## src/rtl/record_packer.sv

```systemverilog
// Record packer: queues 47-bit event records in a FIFO and serialises each one
// as six bytes, LSB first, over a valid/ready byte stream. Drops are counted.
module record_packer #(
  parameter int DEPTH = 16
) (
  input  logic                     clk,
  input  logic                     reset_n,
  input  logic                     record_rdy,
  input  logic [46:0]              record,
  input  logic                     clear_lost,
  output logic [7:0]               byte_data,
  output logic                     byte_valid,
  input  logic                     byte_ready,
  output logic [$clog2(DEPTH):0]   fifo_level,
  output logic [15:0]              lost_count,
  output logic                     overflow
);

  localparam int AW = $clog2(DEPTH);
  localparam logic [AW:0] FULL_LEVEL = (AW + 1)'(DEPTH);

  typedef enum logic {IDLE, SEND} state_t;

  state_t         state;
  logic [2:0]     idx;
  logic [47:0]    shreg;
  logic [46:0]    mem [DEPTH];
  logic [AW-1:0]  wptr;
  logic [AW-1:0]  rptr;

  logic empty;
  logic full;
  logic hs;
  logic pop;
  logic wr;
  logic drop;

  assign empty = (fifo_level == '0);
  assign full  = (fifo_level == FULL_LEVEL);
  assign hs    = byte_valid && byte_ready;
  // The head is consumed either to start from idle or to chain straight on
  // from the last byte of the current record, so the stream has no bubble.
  assign pop   = !empty && ((state == IDLE) || (hs && idx == 3'd5));
  assign wr    = record_rdy && (!full || pop);
  assign drop  = record_rdy && full && !pop;

  // The current byte is always the low byte of the shift register.
  assign byte_data = shreg[7:0];

  // NOTE: the storage array has no reset; pointers and level define which
  // entries are meaningful, and leaving it unreset keeps it a plain RAM.
  always_ff @(posedge clk) begin
    if (wr) mem[wptr] <= record;
  end

  always_ff @(posedge clk or negedge reset_n) begin
    if (!reset_n) begin
      wptr       <= '0;
      rptr       <= '0;
      fifo_level <= '0;
    end else begin
      if (wr)  wptr <= wptr + 1'b1;
      if (pop) rptr <= rptr + 1'b1;
      case ({wr, pop})
        2'b10:   fifo_level <= fifo_level + 1'b1;
        2'b01:   fifo_level <= fifo_level - 1'b1;
        default: fifo_level <= fifo_level;
      endcase
    end
  end

  // NOTE: all sequential state uses non-blocking assignments so every
  // register samples the pre-edge values of its neighbours.
  always_ff @(posedge clk or negedge reset_n) begin
    if (!reset_n) begin
      state      <= IDLE;
      idx        <= '0;
      shreg      <= '0;
      byte_valid <= 1'b0;
    end else if (pop) begin
      state      <= SEND;
      idx        <= '0;
      shreg      <= {1'b0, mem[rptr]};
      byte_valid <= 1'b1;
    end else if (state == SEND && hs) begin
      if (idx == 3'd5) begin
        state      <= IDLE;
        idx        <= '0;
        byte_valid <= 1'b0;
      end else begin
        idx   <= idx + 1'b1;
        shreg <= {8'h00, shreg[47:8]};
      end
    end
  end

  // A drop coinciding with a clear survives as a single counted loss.
  always_ff @(posedge clk or negedge reset_n) begin
    if (!reset_n) begin
      lost_count <= '0;
      overflow   <= 1'b0;
    end else if (clear_lost) begin
      lost_count <= drop ? 16'd1 : 16'd0;
      overflow   <= drop;
    end else if (drop) begin
      if (lost_count != 16'hFFFF) lost_count <= lost_count + 1'b1;
      overflow <= 1'b1;
    end
  end

endmodule

```

## config.mk

```make
export PLATFORM = ihp-sg13g2
export DESIGN_NAME = record_packer
export DESIGN_NICKNAME = d
export VERILOG_FILES = /design/src/rtl/record_packer.sv
export SDC_FILE = /design/constraint.sdc
export NUM_CORES = 1
export LEC_CHECK = 0
export BUFFER_PORTS_ARGS = -buffer_cell sg13g2_buf_2
export CAP_MARGIN = 20
export CORE_ASPECT_RATIO = 0.5
export CORE_MARGIN = 20
export CORE_UTILIZATION = 60
export CTS_CLUSTER_DIAMETER = 100
export DETAILED_ROUTE_END_ITERATION = 16
export PLACE_DENSITY = 0.86
export SYNTH_ARGS = -nofsm -noshare
export SYNTH_HDL_FRONTEND = slang
export SYNTH_SLANG_ARGS = --single-unit
```

## constraint.sdc

```tcl
create_clock -name clk -period 2.6 [get_ports clk]
set_input_delay 0.52 -clock clk [delete_from_list [all_inputs] [get_ports clk]]
set_output_delay 0.52 -clock clk [all_outputs]
set_load 0.02 [all_outputs]
```

* Word-level counts from Yosys, hierarchy flattened
Memory sizes are Yosys's and may differ from the RTL's.
Cells that the tools add are included.
** Storage, ports and cells
- Bits in read-only memories :: 0
- Input port bits :: 52
- Bits in registers :: 82
- Logic and storage cells :: 61
- Memories kept :: 1
- Bits in writable memories :: 752
- Bits in latches :: 0
** Memory list
- mem :: words 16, width 47, read ports 1, clocked after memory_dff 0, wr ports 1, line 27 : logic [46:0] mem [DEPTH];
** Operators by class
- Bitwise gates (word level) :: 1
- Divide/modulo/power cells :: 0
- $lt $le $gt $ge :: 0
- Eq/ne operators :: 6
- Reductions and logical operators :: 21
- Multiplexer cells :: 18
- Add/subtract/negate cells :: 6
- $mul :: 0
- Shift-type cells :: 0
** Operators by type and width (count)
- 48-bit 2-to-1 mux :: 3
- 16-bit 2-to-1 mux :: 3
- 16-bit by 1-bit adder with 16-bit output (second input constant) :: 1
- 16-bit != test (second input constant) :: 1
- 5-bit case mux with 2 select lines :: 1
- 2-bit nonzero test :: 5
- 3-bit 2-to-1 mux :: 3
- 4-bit by 1-bit adder with 4-bit output (second input constant) :: 2
- 1-bit 2-to-1 mux :: 8
- 1-bit logical AND :: 7
- 2-bit AND reduction :: 3
- 5-bit by 1-bit adder with 5-bit output (second input constant) :: 1
- 5-bit == test (second input constant) :: 1
- 5-bit zero test :: 1
- 5-bit by 1-bit subtractor with 5-bit output (second input constant) :: 1
- 3-bit by 1-bit adder with 3-bit output (second input constant) :: 1
- 3-bit == test (second input constant) :: 1
- 1-bit zero test :: 3
- 2-bit by 1-bit == test with 1-bit output (second input constant) :: 1
- 2-bit == test (second input constant) :: 1
- 1-bit logical OR :: 2
- 2-bit != test (second input constant) :: 1
- 1-bit NOT :: 1

* Longest topological paths before layout
Gate-level depths: netlist of the first run.
- Depth in word-level cells :: 8
- Depth in mapped cells :: 12
- Depth with buffers taken out :: 6

* Least setup slack after synthesis of the first run
No wires, ideal clock.
- Path kind :: in2reg
- Start point :: input port byte_ready
- End point :: memory mem[12][16]
- Slack :: 0.892 ns
- Path buffers :: 4
- Stages on the path :: 10
- Arrival time :: 1.586 ns
- Path through :: nand2_2 > o21ai_1 > buf_8 > or2_2 > buf_8 > nand3_1 > nor2_2 > buf_16 > buf_16 > mux2_1
** Between the ends
- Word-level cells in the longest chain between the ends :: 8
** Ends and longest elaborated chain
- from (decl) :: line 13 : input logic byte_ready,
- 1-bit logical AND :: line 40 : assign hs = byte_valid && byte_ready;
- 1-bit logical AND :: line 43 : assign pop = !empty && ((state == IDLE) || (hs && idx == 3'd5));
- 1-bit logical OR :: line 43
- 1-bit logical AND :: line 43
- 1-bit logical OR :: line 44 : assign wr = record_rdy && (!full || pop);
- 1-bit logical AND :: line 44
- 1-bit 2-to-1 mux :: line 53 : if (wr) mem[wptr] <= record;
- 1-bit 2-to-1 mux (implied by the code) :: line 53
- to (decl) :: line 27
Every way passes these cells.

* Worst setup path after layout of the first run
- Start point :: register rptr[0]
- End point :: register shreg[28]
** Between the ends
- Word-level cells in the longest chain between the ends :: 2
** Ends and longest elaborated chain
- from (decl) :: line 29 : logic [AW-1:0] rptr;
- from (signal assigned) :: line 63 : if (pop) rptr <= rptr + 1'b1;
- memory read 16 x 47 bit
- 48-bit 2-to-1 mux :: line 80 : end else if (pop) begin
- to (signal assigned) :: line 83 : shreg <= {1'b0, mem[rptr]};
- to (signal assigned) :: line 92 : shreg <= {8'h00, shreg[47:8]};
- to (decl) :: line 26 : logic [47:0] shreg;
Every way passes these cells.
A chain may end at the register's enable or synchronous reset.

==> results of run 1 <==
## cells in the mapped netlist, types with 3 or more instances
| cell | instances | area share (%) |
|---|---|---|
| mux4_1 | 174 | 9.4 |
| xnor2_1 | 13 | 0.27 |
| nor2b_1 | 29 | 0.37 |
| nor2_1 | 39 | 0.40 |
| xor2_1 | 11 | 0.23 |
| buf_16 | 22 | 1.4 |
| buf_4 | 18 | 0.37 |
| nor3_2 | 3 | 0.069 |
| inv_1 | 58 | 0.45 |
| and2_1 | 7 | 0.090 |
| nand3_1 | 35 | 0.45 |
| nand2_1 | 33 | 0.34 |
| nand4_1 | 8 | 0.12 |
| buf_2 | 52 | 0.67 |
| a21oi_1 | 58 | 0.74 |
| nand3b_1 | 6 | 0.11 |
| buf_1 | 181 | 1.9 |
| o21ai_1 | 26 | 0.33 |
| nand2b_1 | 34 | 0.44 |
| nor4_2 | 3 | 0.092 |
| mux2_1 | 780 | 20 |
| buf_8 | 42 | 1.4 |
| a221oi_1 | 15 | 0.31 |
| dfrbpq_1 | 833 | 58 |
| a22oi_1 | 140 | 2.1 |
| nor2_2 | 8 | 0.12 |
| or2_1 | 3 | 0.038 |
| nor3_1 | 11 | 0.14 |
## power by group through the flow
stage | Clock, W | Sequential (W) | Combinational, W
final | 0.0111 | 0.0280 | 0.0123
after CTS | 0.0110 | 0.0280 | 0.0122
after detailed placement | 0 | 0.0280 | 0.0120
after floorplan | 0 | 0.0270 | 0.00997
after global placement | 0 | 0.0278 | 0.0117
after global routing | 0.0115 | 0.0284 | 0.0131
## worst max-delay path, stage by stage (launching register included)
cell	delay, ns
dfrbpq_1	0.45
buf_1	0.20
buf_8	0.12
buf_1	0.22
buf_2	0.27
mux4_1	0.30
a22oi_1	0.16
a21oi_1	0.17
nand2b_1	0.11
## per-layer routing
metal | GRT usage [%] | part of all wire [%] | vias to the layer above
Metal5 | 0.0450 | 0.15 | -
Metal4 | 0.238 | 2.9 | 12
Metal3 | 19.2 | 46 | 608
Metal2 | 27.4 | 51 | 11400
Metal1 | - | - | 11800
## registers in the layout (all words and copies together), names as in the netlist
register	flops
lost_count	16
overflow	1
mem	752
shreg	47
wptr	4
idx	3
state	1
rptr	4
fifo_level	5
## kinds of logic (layout without fill, tap and decap cells)
group | after synthesis | count (layout)
xor+xnor | 24 | 24
buf+inv | 373 | 650
mux | 954 | 954
simple gates | 226 | 226
other cells | 1 | 752
compound gates | 241 | 241
flops | 833 | 833
## stage by stage
stage | util (%) | setup slack (ns) | hold WS [ns] | cell area [sq um]
after detailed placement | 66.0 | 0.382 | 0.288 | 76400
after floorplan | - | 0.892 | 0.290 | 76300
after global placement | 66.0 | 0.424 | 0.293 | 76400
after global routing | 71.1 | 0.357 | 0.233 | 82300
final | 71.1 | 0.469 | 0.303 | 82300
after CTS | 71.1 | 0.472 | 0.234 | 82300
## how the worst max path moves through the flow
| stage | startpoint | to | slack, ns | cells past startpoint |
|---|---|---|---|---|
| 2_1_floorplan | byte_ready | mem[12][16] | 0.89 | 10 |
| 3_3_place_gp | byte_ready | mem[15][1] | 0.42 | 9 |
| 3_5_place_dp | byte_ready | mem[15][1] | 0.38 | 9 |
| 4_1_cts | rptr[0] | shreg[28] | 0.47 | 8 |
| 5_1_grt | rptr[1] | shreg[3] | 0.36 | 7 |
| 6_report | rptr[0] | shreg[28] | 0.47 | 8 |
## area by class of cell
| type | count | area, sq um | share of cell area, % |
|---|---|---|---|
| clock buffers | 130 | 5900 | 7.17 |
| clock inverters | 1 | 5.44 | 0.00661 |
| inverters | 58 | 316 | 0.384 |
| multi-input cells | 1445 | 25700 | 31.2 |
| flip-flops and latches | 833 | 40800 | 49.6 |
| tie cells | 752 | 5460 | 6.63 |
| repair buffers | 461 | 4090 | 4.97 |
==> results.yml, run 1 <==
status:
  outcome: "finished with violations"
  violations: "max-fanout violations"
setup_path:
  rr_worst_depth: 8
  crit_required_ns: 2.82
  critPathLaunchType: "flop"
  rrSetupSlack_ns: 0.47
  r2r-start: "rptr[0]"
  rr_endpoint: "shreg[28]"
  worstSetupPathType: "flop to flop"
  crit_path_end_kind: "flop"
  cp.arrival_ns: 2.35
  crit_fanout: 7
place:
  hpwl_um: 97200
  gp_congestion: 0.478
  placed_cells: 3549
  numPortBuffers: 82
synth:
  synth_comb_area_leader: "multiplexers"
  synthSimpleGateAreaFrac_pct: 2.90
  synth_compound_area_share_pct: 3.56
  ys_seq_area_share_pct: 57.6
  synthMuxAreaShare_pct: 29.3
  ys_types: 35
  syn_area_per_cell_sq_um: 26.7
  synth-xor-area-share_pct: 0.492
  ys_ff_latch: 833
  synthCells: 2652
  yosys_warnings: 1
  synth_ff_type: "dfrbpq_1"
  synth_area_sq_um: 70900
cts:
  cts_num_sinks: 833
  clkLatencyLatePin_ns: 0.36
  cts.repair.resized: 0
  htree_levels: 4
  cts_root_buffer: "buf_16"
  tritoncts: "done"
  cts_setup_buffers: 0
  clk_pin_slew_ns: 0.03
  cts_hold_buf: 0
  cts_buffer_depth: 3
  numCtsBuffers: 122
global_routing:
  grt_pass1_vias: 25300
  grt_pass1_wl_um: 202000
  grt_start_max_net_pins: 17
  antenna_found_initial: 0
  grt.total_usage_pct: 11.5
  grt.overflow.total: 0
power_and_ir_drop:
  ir_drop_mv: 8.15
  pwr-share-comb_pct: 24.0
  intPower_w: 0.0403
  switching_share_pct: 21.6
  p_switching_w: 0.0111
  p_total_w: 0.0514
  p_clk_share_pct: 21.5
  p_seq_share_pct: 54.5
  total_leakage_power_nw: 2800
  powerDensity_nw_per_um2: 625
drt:
  metal2_length_um: 69100
  first_pass_iters: 5
  wl_metal4_um: 3950
  viasPerCell: 6.47
  wl_per_cell_um: 36.9
  vias: 23800
  drtIter0Drc: 1434
  routed_wl_um: 136000
  wl_metal3_um: 62400
  ant_nets: 0
  drcViolationCount: 0
die:
  dieHeight_um: 283
  taps: 0
  die_area_sq_um: 149000
  num_io_pins: 83
  core_sq_um: 116000
  die_width_um: 526
  initial_core_util_pct: 61.3
  rows: 63
min_path:
  min_path_type: "flop to flop"
  min_to: "overflow"
  min_path_cells: 2
  hp-start: "overflow"
run:
  max_cap_viol_count: 0
sta:
  finalCriticalPeriod_ns: 2.13
  tightest_slew_ns: 0.622
  max_slew_margin_pct: 75.2
  max_freq_mhz: 469
  finClkSkew_ns: 0.0214
  min_period_over_period_pct: 81.9
  drv_fanout: 1
  finalMaxSlewViolations: 0
  fin_setup_tns_ns: 0
  setup-violations-final: 0
  rsz0062_at_grt: "false"
  hold_viol_final: 0
cells_and_area:
  fin_nets: 3725
  fillers: 4234
  final_common_cell: "dfrbpq_1"
  final_cells: 3680
  final_cell_mix: "dfrbpq_1, mux2_1, tiehi, buf_1, mux4_1"
  diodes: 0
  area_delta_synth_final_pct: 16.1
  drive_above_1_share_pct: 8.72
No activity file was read; power rests on OpenSTA's default activity.
==> run 2, diff against run 1 <==
--- a/config.mk
+++ b/config.mk
@@ -5,14 +5,15 @@
 export SDC_FILE = /design/constraint.sdc
 export NUM_CORES = 1
 export LEC_CHECK = 0
+export ABC_AREA = 1
 export BUFFER_PORTS_ARGS = -buffer_cell sg13g2_buf_2
 export CAP_MARGIN = 20
 export CORE_ASPECT_RATIO = 0.5
 export CORE_MARGIN = 20
-export CORE_UTILIZATION = 60
+export CORE_UTILIZATION = 55
 export CTS_CLUSTER_DIAMETER = 100
 export DETAILED_ROUTE_END_ITERATION = 16
-export PLACE_DENSITY = 0.86
+export PLACE_DENSITY = 0.83
 export SYNTH_ARGS = -nofsm -noshare
 export SYNTH_HDL_FRONTEND = slang
 export SYNTH_SLANG_ARGS = --single-unit
==> constraint.sdc (replaced) <==
create_clock -name clk -period 1.7 [get_ports clk]
set_input_delay 0.34 -clock clk [delete_from_list [all_inputs] [get_ports clk]]
set_output_delay 0.34 -clock clk [all_outputs]
set_load 0.02 [all_outputs]
==> run 2 against run 1 <==
Net effect:
- the flow finishes with violations (max-fanout violations, negative setup slack)
- total power is 52% higher
- clock-buffer cell count stayed put
- critical path depth is 5 higher
- sequential share of layout area is 3.6 points lower
- register-to-register slack worse by 0.47 ns
- design area is 7.9% higher
- flip-flop and latch count stayed put
- final cell count is 53% higher
- critical endpoint is now mem[4][23]
- area after synthesis is 0.81% lower
- sequential power is 47% higher
- fmax is 25% higher
- non-clock buffer count is 394 higher
==> results.yml, run 2 <==
status:
  outcome: "finished with violations"
  violations: "max-fanout violations, negative setup slack"
power_and_ir_drop:
  ir_drop_mv: 21.5
  intPower_w: 0.0574
  p_clk_share_pct: 21.8
  p_switching_w: 0.0205
  switching_share_pct: 26.4
  powerDensity_nw_per_um2: 879
  total_leakage_power_nw: 3040
  p_seq_share_pct: 52.7
  pwr-share-comb_pct: 25.6
setup_path:
  crit_required_ns: 1.91
  crit_path_max_incr_delay_ns: 0.20
  path_buf_inv: 4
  cp.arrival_ns: 1.91
  critPathLaunchType: "flop"
  cp_cell_sequence: "nand2_2 > nor2_2 > a21oi_2 > nand3b_1 > nand2_2 > buf_2 > nor3_2 > nand2_2 > buf_16 > buf_16 > buf_2 > nand2_1 > o21ai_1"
  crit_cells: 13
  crit_fanout: 7
  crit_path_end_kind: "flop"
  crit_family: "simple AND/OR/NAND/NOR gates"
  slowest_stage: "nor3_2"
  crit_top_cell: "nand2_2"
  rr_worst_depth: 13
  worstSetupPathType: "flop to flop"
sta:
  tightest_slew_ns: 0.360
  setup_ws_ns: -0.000817
  max_slew_margin_pct: 85.7
  drv_fanout: 1
  hold_viol_final: 0
  setup-violations-final: 1
  finClkSkew_ns: 0.0125
  max_freq_mhz: 588
  rsz0062_at_grt: "true"
  finalCriticalPeriod_ns: 1.70
  min_period_over_period_pct: 100
  fin_setup_tns_ns: -0.000817
  finalMaxSlewViolations: 0
cts:
  tritoncts: "done"
  clk_pin_slew_ns: 0.03
  numCtsBuffers: 122
  cts_root_buffer: "buf_16"
  cts_hold_buf: 0
  htree_levels: 4
  clkLatencyLatePin_ns: 0.36
  cts_num_sinks: 833
  cts_buffer_depth: 3
synth:
  ys_types: 30
  synth_area_leaders: "dfrbpq_1, o21ai_1, nand2_1"
  yosys_warnings: 1
  ys_ff_latch: 833
  synth_area_leader_cell: "dfrbpq_1"
  syn_area_per_cell_sq_um: 16.3
  synthCells: 4303
  synth_ff_type: "dfrbpq_1"
  synth_area_sq_um: 70300
  post-synth-top-count-cell: "nand2_1"
  ys_seq_area_share_pct: 58.0
  synthTopCellsByCount: "nand2_1, dfrbpq_1, o21ai_1"
  synth_top_area_share_pct: 58.0
cells_and_area:
  multi_input_area_sq_um: 25700
  top_regs: "mem (752), shreg (47), lost_count (16)"
  final_cell_mix: "nand2_1, dfrbpq_1, o21ai_1, tiehi, nand3_1"
  regMostFlops: "mem"
  largest_register_ffs: 752
  area_delta_synth_final_pct: 26.2
  drive_above_1_share_pct: 11.6
  diodes: 0
  final_common_cell: "nand2_1"
  final_util_pct: 70.4
  fillers: 5351
  fin_nets: 5685
  area.sequential_sq_um: 40800
drt:
  wl_metal4_um: 12000
  vias: 35200
  wl_metal3_um: 73700
  ant_nets: 0
  drtIter0Drc: 2782
  viasPerCell: 6.25
  wl_per_cell_um: 29.6
  drcViolationCount: 0
  first_pass_iters: 5
  routed_wl_um: 167000
  metal2_length_um: 81100
  top_layer_used: "Metal5"
place:
  numPortBuffers: 82
  gp_congestion: 0.479
  hpwl_um: 122000
die:
  num_io_pins: 83
  dieHeight_um: 293
  die_area_sq_um: 160000
  die_width_um: 546
  core_sq_um: 126000
  rows: 66
  initial_core_util_pct: 55.8
  taps: 0
min_path:
  min_path_cells: 3
  min_path_type: "input port to flop"
global_routing:
  grt_start_max_net_pins: 17
  antenna_found_initial: 0
  grt.total_usage_pct: 13.1
  grt_pass1_wl_um: 250000
  grt.overflow.total: 0
  grt_pass1_vias: 34300
run:
  max_cap_viol_count: 0
## run 2: changes by cell type after synthesis, sizes merged, moves of 55 or more
cell | previous run | this run
nand2 | 35 | 942
o21ai | 26 | 823
mux2 | 780 | 7
nand3 | 35 | 432
nand2b | 34 | 336
mux4 | 174 | 0
a21oi | 58 | 176
buf | 315 | 400
inv | 58 | 121
a22oi | 140 | 85
## run 2: power by group through the flow
| stage | clock network [W] | logic [W] | registers, W |
|---|---|---|---|
| 6_report | 0.0170 | 0.0199 | 0.0411 |
| 5_1_grt | 0.0176 | 0.0218 | 0.0415 |
| 4_1_cts | 0.0169 | 0.0193 | 0.0409 |
| 3_5_place_dp | 0 | 0.0188 | 0.0411 |
| 3_3_place_gp | 0 | 0.0180 | 0.0408 |
| 2_1_floorplan | 0 | 0.0119 | 0.0399 |
## run 2: path summary, 6_finish.rpt
check,from,endpoint,slack [ns]
hold / removal,record[18],mem[2][18],0.22
setup / recovery,idx[2],mem[4][23],-0.0008
setup reg to reg,idx[2],mem[4][23],-0.0008
max in group asynchronous,reset_n,shreg[8],0.91
min in group asynchronous,reset_n,lost_count[10],0.27
hold reg to reg,mem[5][21],mem[5][21],0.28
## run 2: stage by stage
| step | total power [W] | hold slack, ns | instances | setup WS (ns) | instance area [sq um] |
|---|---|---|---|---|---|
| floorplan | 0.0519 | 0.266 | 5054 | 0.0336 | 75800 |
| global placement | 0.0588 | 0.274 | 5479 | -0.0755 | 82200 |
| detailed placement | 0.0599 | 0.278 | 5485 | -0.384 | 82200 |
| CTS | 0.0772 | 0.162 | 5621 | -0.000250 | 88200 |
| global route | 0.0809 | 0.168 | 5640 | -0.0917 | 88800 |
| finish | 0.0780 | 0.222 | 5640 | -0.000817 | 88800 |
## run 2: layout make-up
class | count | area share, %
multi-input combinational | 2948 | 29.0
tie | 752 | 6.15
timing repair buffer | 855 | 11.5
clock inverter | 1 | 0.00613
clock buffer | 130 | 6.64
sequential | 833 | 46.0
inverter | 121 | 0.769
## run 2: what timing repair did
| action | 4_1_cts | 5_1_grt |
|---|---|---|
| endpoints found under the setup margin | 607 | 486 |
| endpoints found under the hold margin | 0 | 0 |
| pin swaps | 5 | 18 |
| gates resized for setup | 19 | 80 |
| setup buffers | 6 | 19 |
## run 2: routing by layer
layer | GRT usage (%) | vias to the layer above
Metal5 | 0 | -
Metal4 | 0.807 | 29
Metal3 | 21.1 | 1706
Metal2 | 31.5 | 16500
Metal1 | - | 17000
## run 2: cell families (layout without fill, tap and decap cells)
| logic type | Yosys count | after routing | share of synthesized area, % |
|---|---|---|---|
| and+or+nand+nor | 1795 | 1795 | 20.8 |
| AOI/OAI and AO/OA | 1134 | 1134 | 15.2 |
| DFF | 833 | 833 | 58.0 |
| buffers and inverters | 521 | 1107 | 5.54 |
| xor gates and xnor gates | 12 | 12 | 0.248 |
| muxes | 7 | 7 | 0.181 |
| other | 1 | 752 | 0.0103 |
## run 2: tightest hold or removal path: stages
cell and delay [ns]:
buf_2 0.06, inv_1 0.07, o21ai_1 0.07
==> run 3, diff against run 2 <==
==> constraint.sdc (replaced) <==
create_clock -name clk -period 1.7 [get_ports clk]
set_input_delay 0.085 -clock clk [delete_from_list [all_inputs] [get_ports clk]]
set_output_delay 0.085 -clock clk [all_outputs]
set_load 0.02 [all_outputs]
==> run 3 against run 2 <==
Net effect:
- register-to-register slack hardly changed
- the run ends with max-fanout violations unresolved
- critical path type unchanged
- final cell count increased by 0.48%
- highest routed layer unchanged
- non-clock buffer count grew 27
- total power is 0.55% lower
- clock power about the same
- clock-buffer cell count did not move
- combinational power decreased by 3%
- worst hold slack got worse by 0.13 ns
- die area is the same
- fmax is 0.18% higher
- via count increased by 0.55%
- critical path depth increased by 1
==> results.yml, run 3 (synthesis gave the netlist of run 2 again) <==
status:
  outcome: "finished with violations"
  violations: "max-fanout violations"
drt:
  viasPerCell: 6.25
  wl_per_cell_um: 29.4
  metal2_length_um: 82200
  vias: 35400
  routed_wl_um: 166000
  wl_metal4_um: 11100
  drtIter0Drc: 3219
  ant_nets: 0
  wl_metal3_um: 72900
  first_pass_iters: 5
  drcViolationCount: 0
setup_path:
  rr_endpoint: "lost_count[14]"
  crit_family: "simple AND/OR/NAND/NOR gates"
  path_buf_inv: 3
  cp.arrival_ns: 1.93
  crit_required_ns: 1.94
  rrSetupSlack_ns: 0.002
  worstSetupPathType: "flop to flop"
  critPathLaunchType: "flop"
  cp_cell_sequence: "nand2_2 > nor3_2 > nand4_1 > buf_2 > nor3_2 > nand4_1 > buf_2 > nor3_2 > nand3_1 > nand2_2 > nand2_2 > buf_8 > nand2_2 > nand2_2"
  slowest_stage: "dfrbpq_2"
  rr_worst_depth: 14
  crit_path_max_incr_delay_ns: 0.19
  crit_fanout: 6
  crit_top_cell: "nand2_2"
  r2r-start: "lost_count[1]"
  crit_path_end_kind: "flop"
global_routing:
  grt_pass1_wl_um: 250000
  grt.total_usage_pct: 13.0
  grt_pass1_vias: 34500
  grt.overflow.total: 0
  grt_start_max_net_pins: 17
  antenna_found_initial: 0
sta:
  finClkSkew_ns: 0.0216
  drv_fanout: 1
  finalCriticalPeriod_ns: 1.70
  hold_viol_final: 0
  min_period_over_period_pct: 99.9
  fin_setup_tns_ns: 0
  hold_ws_ns: 0.0930
  max_slew_margin_pct: 86.1
  max_freq_mhz: 589
  setup-violations-final: 0
  tightest_slew_ns: 0.347
  finalMaxSlewViolations: 0
  rsz0062_at_grt: "true"
cells_and_area:
  largest_register_ffs: 752
  drive_above_1_share_pct: 10.7
  final_cell_mix: "nand2_1, dfrbpq_1, o21ai_1, tiehi, buf_1"
  final_util_pct: 69.6
  area_delta_synth_final_pct: 24.9
  top_regs: "mem (752), shreg (47), lost_count (16)"
  diodes: 0
  fin_area_sq_um: 87800
  regMostFlops: "mem"
  final_common_cell: "nand2_1"
  fin_nets: 5712
place:
  place_area_sq_um: 80500
  gp_congestion: 0.468
  numPortBuffers: 82
  hpwl_um: 122000
power_and_ir_drop:
  switching_share_pct: 26.5
  powerDensity_nw_per_um2: 883
  intPower_w: 0.0570
  ir_drop_mv: 20.4
  p_clk_share_pct: 21.9
  p_seq_share_pct: 53.1
  total_leakage_power_nw: 3060
  pwr-share-comb_pct: 25.0
  p_switching_w: 0.0205
min_path:
  min_path_cells: 3
  min_to: "mem[10][13]"
  min_path_type: "input port to flop"
  hp-start: "record[13]"
die:
  initial_core_util_pct: 55.8
  rows: 66
  core_sq_um: 126000
  die_width_um: 546
  die_area_sq_um: 160000
  dieHeight_um: 293
  taps: 0
  num_io_pins: 83
cts:
  cts_num_sinks: 833
  numCtsBuffers: 122
  htree_levels: 4
  cts_buffer_depth: 3
  clkLatencyLatePin_ns: 0.36
  clk_pin_slew_ns: 0.03
  cts_root_buffer: "buf_16"
  tritoncts: "done"
run:
  max_cap_viol_count: 0
-- run 3: layout make-up --
| class | count | area (sq um) |
|---|---|---|
| tie | 752 | 5460 |
| clock buffer | 130 | 5900 |
| inverter | 121 | 679 |
| clock inverter | 1 | 5.44 |
| timing repair buffer | 882 | 9200 |
| multi-input combinational | 2948 | 25700 |
| fill | 5447 | 38300 |
| sequential | 833 | 40800 |
-- run 3: what timing repair did --
action,in CTS,in global routing
endpoints found under the hold margin,136,0
hold buffers,46,0
setup buffers,2,24
gates resized for setup,29,75
pin swaps,6,15
setup endpoints to repair,755,617
-- run 3: metal layers --
metal | up-vias | global-route usage [%] | part of all wire [%]
Metal5 | - | 0.0232 | 0.15
Metal4 | 27 | 0.710 | 6.7
Metal3 | 1677 | 20.8 | 44
Metal2 | 16600 | 31.8 | 49
Metal1 | 17100 | - | -
-- run 3: power by group through the flow --
stage          logic (W)  registers (W)  clock network (W)
2_1_floorplan     0.0119         0.0399                  0
3_3_place_gp      0.0174         0.0409                  0
3_5_place_dp      0.0182         0.0411                  0
4_1_cts           0.0188         0.0410             0.0169
5_1_grt           0.0212         0.0416             0.0176
6_report          0.0194         0.0411             0.0170
-- run 3: how the worst max path moves through the flow --
stage                           to  cells past startpoint  slack, ns     startpoint
finish              lost_count[14]                     14      0.002  lost_count[1]
global route         lost_count[7]                     14      -0.11  lost_count[1]
CTS                 lost_count[14]                     12      -0.01  lost_count[1]
detailed placement       shreg[33]                     10      -0.23         idx[2]
global placement         shreg[33]                     10      -0.17         idx[2]
floorplan           lost_count[14]                     14       0.03  lost_count[1]
-- run 3: worst reg2reg max path, delay by kind of cell (launching register included) --
family,cells,stage delay (ns)
simple gates,11,1.05
buf+inv,3,0.35
flops,1,0.19
-- run 3: metrics by stage --
stage	power, W	setup WS [ns]	instances
after floorplan	0.0519	0.0336	5054
after global placement	0.0582	-0.169	5464
after detailed placement	0.0594	-0.231	5464
after CTS	0.0767	-0.00957	5643
after global routing	0.0804	-0.114	5667
final	0.0775	0.00225	5667
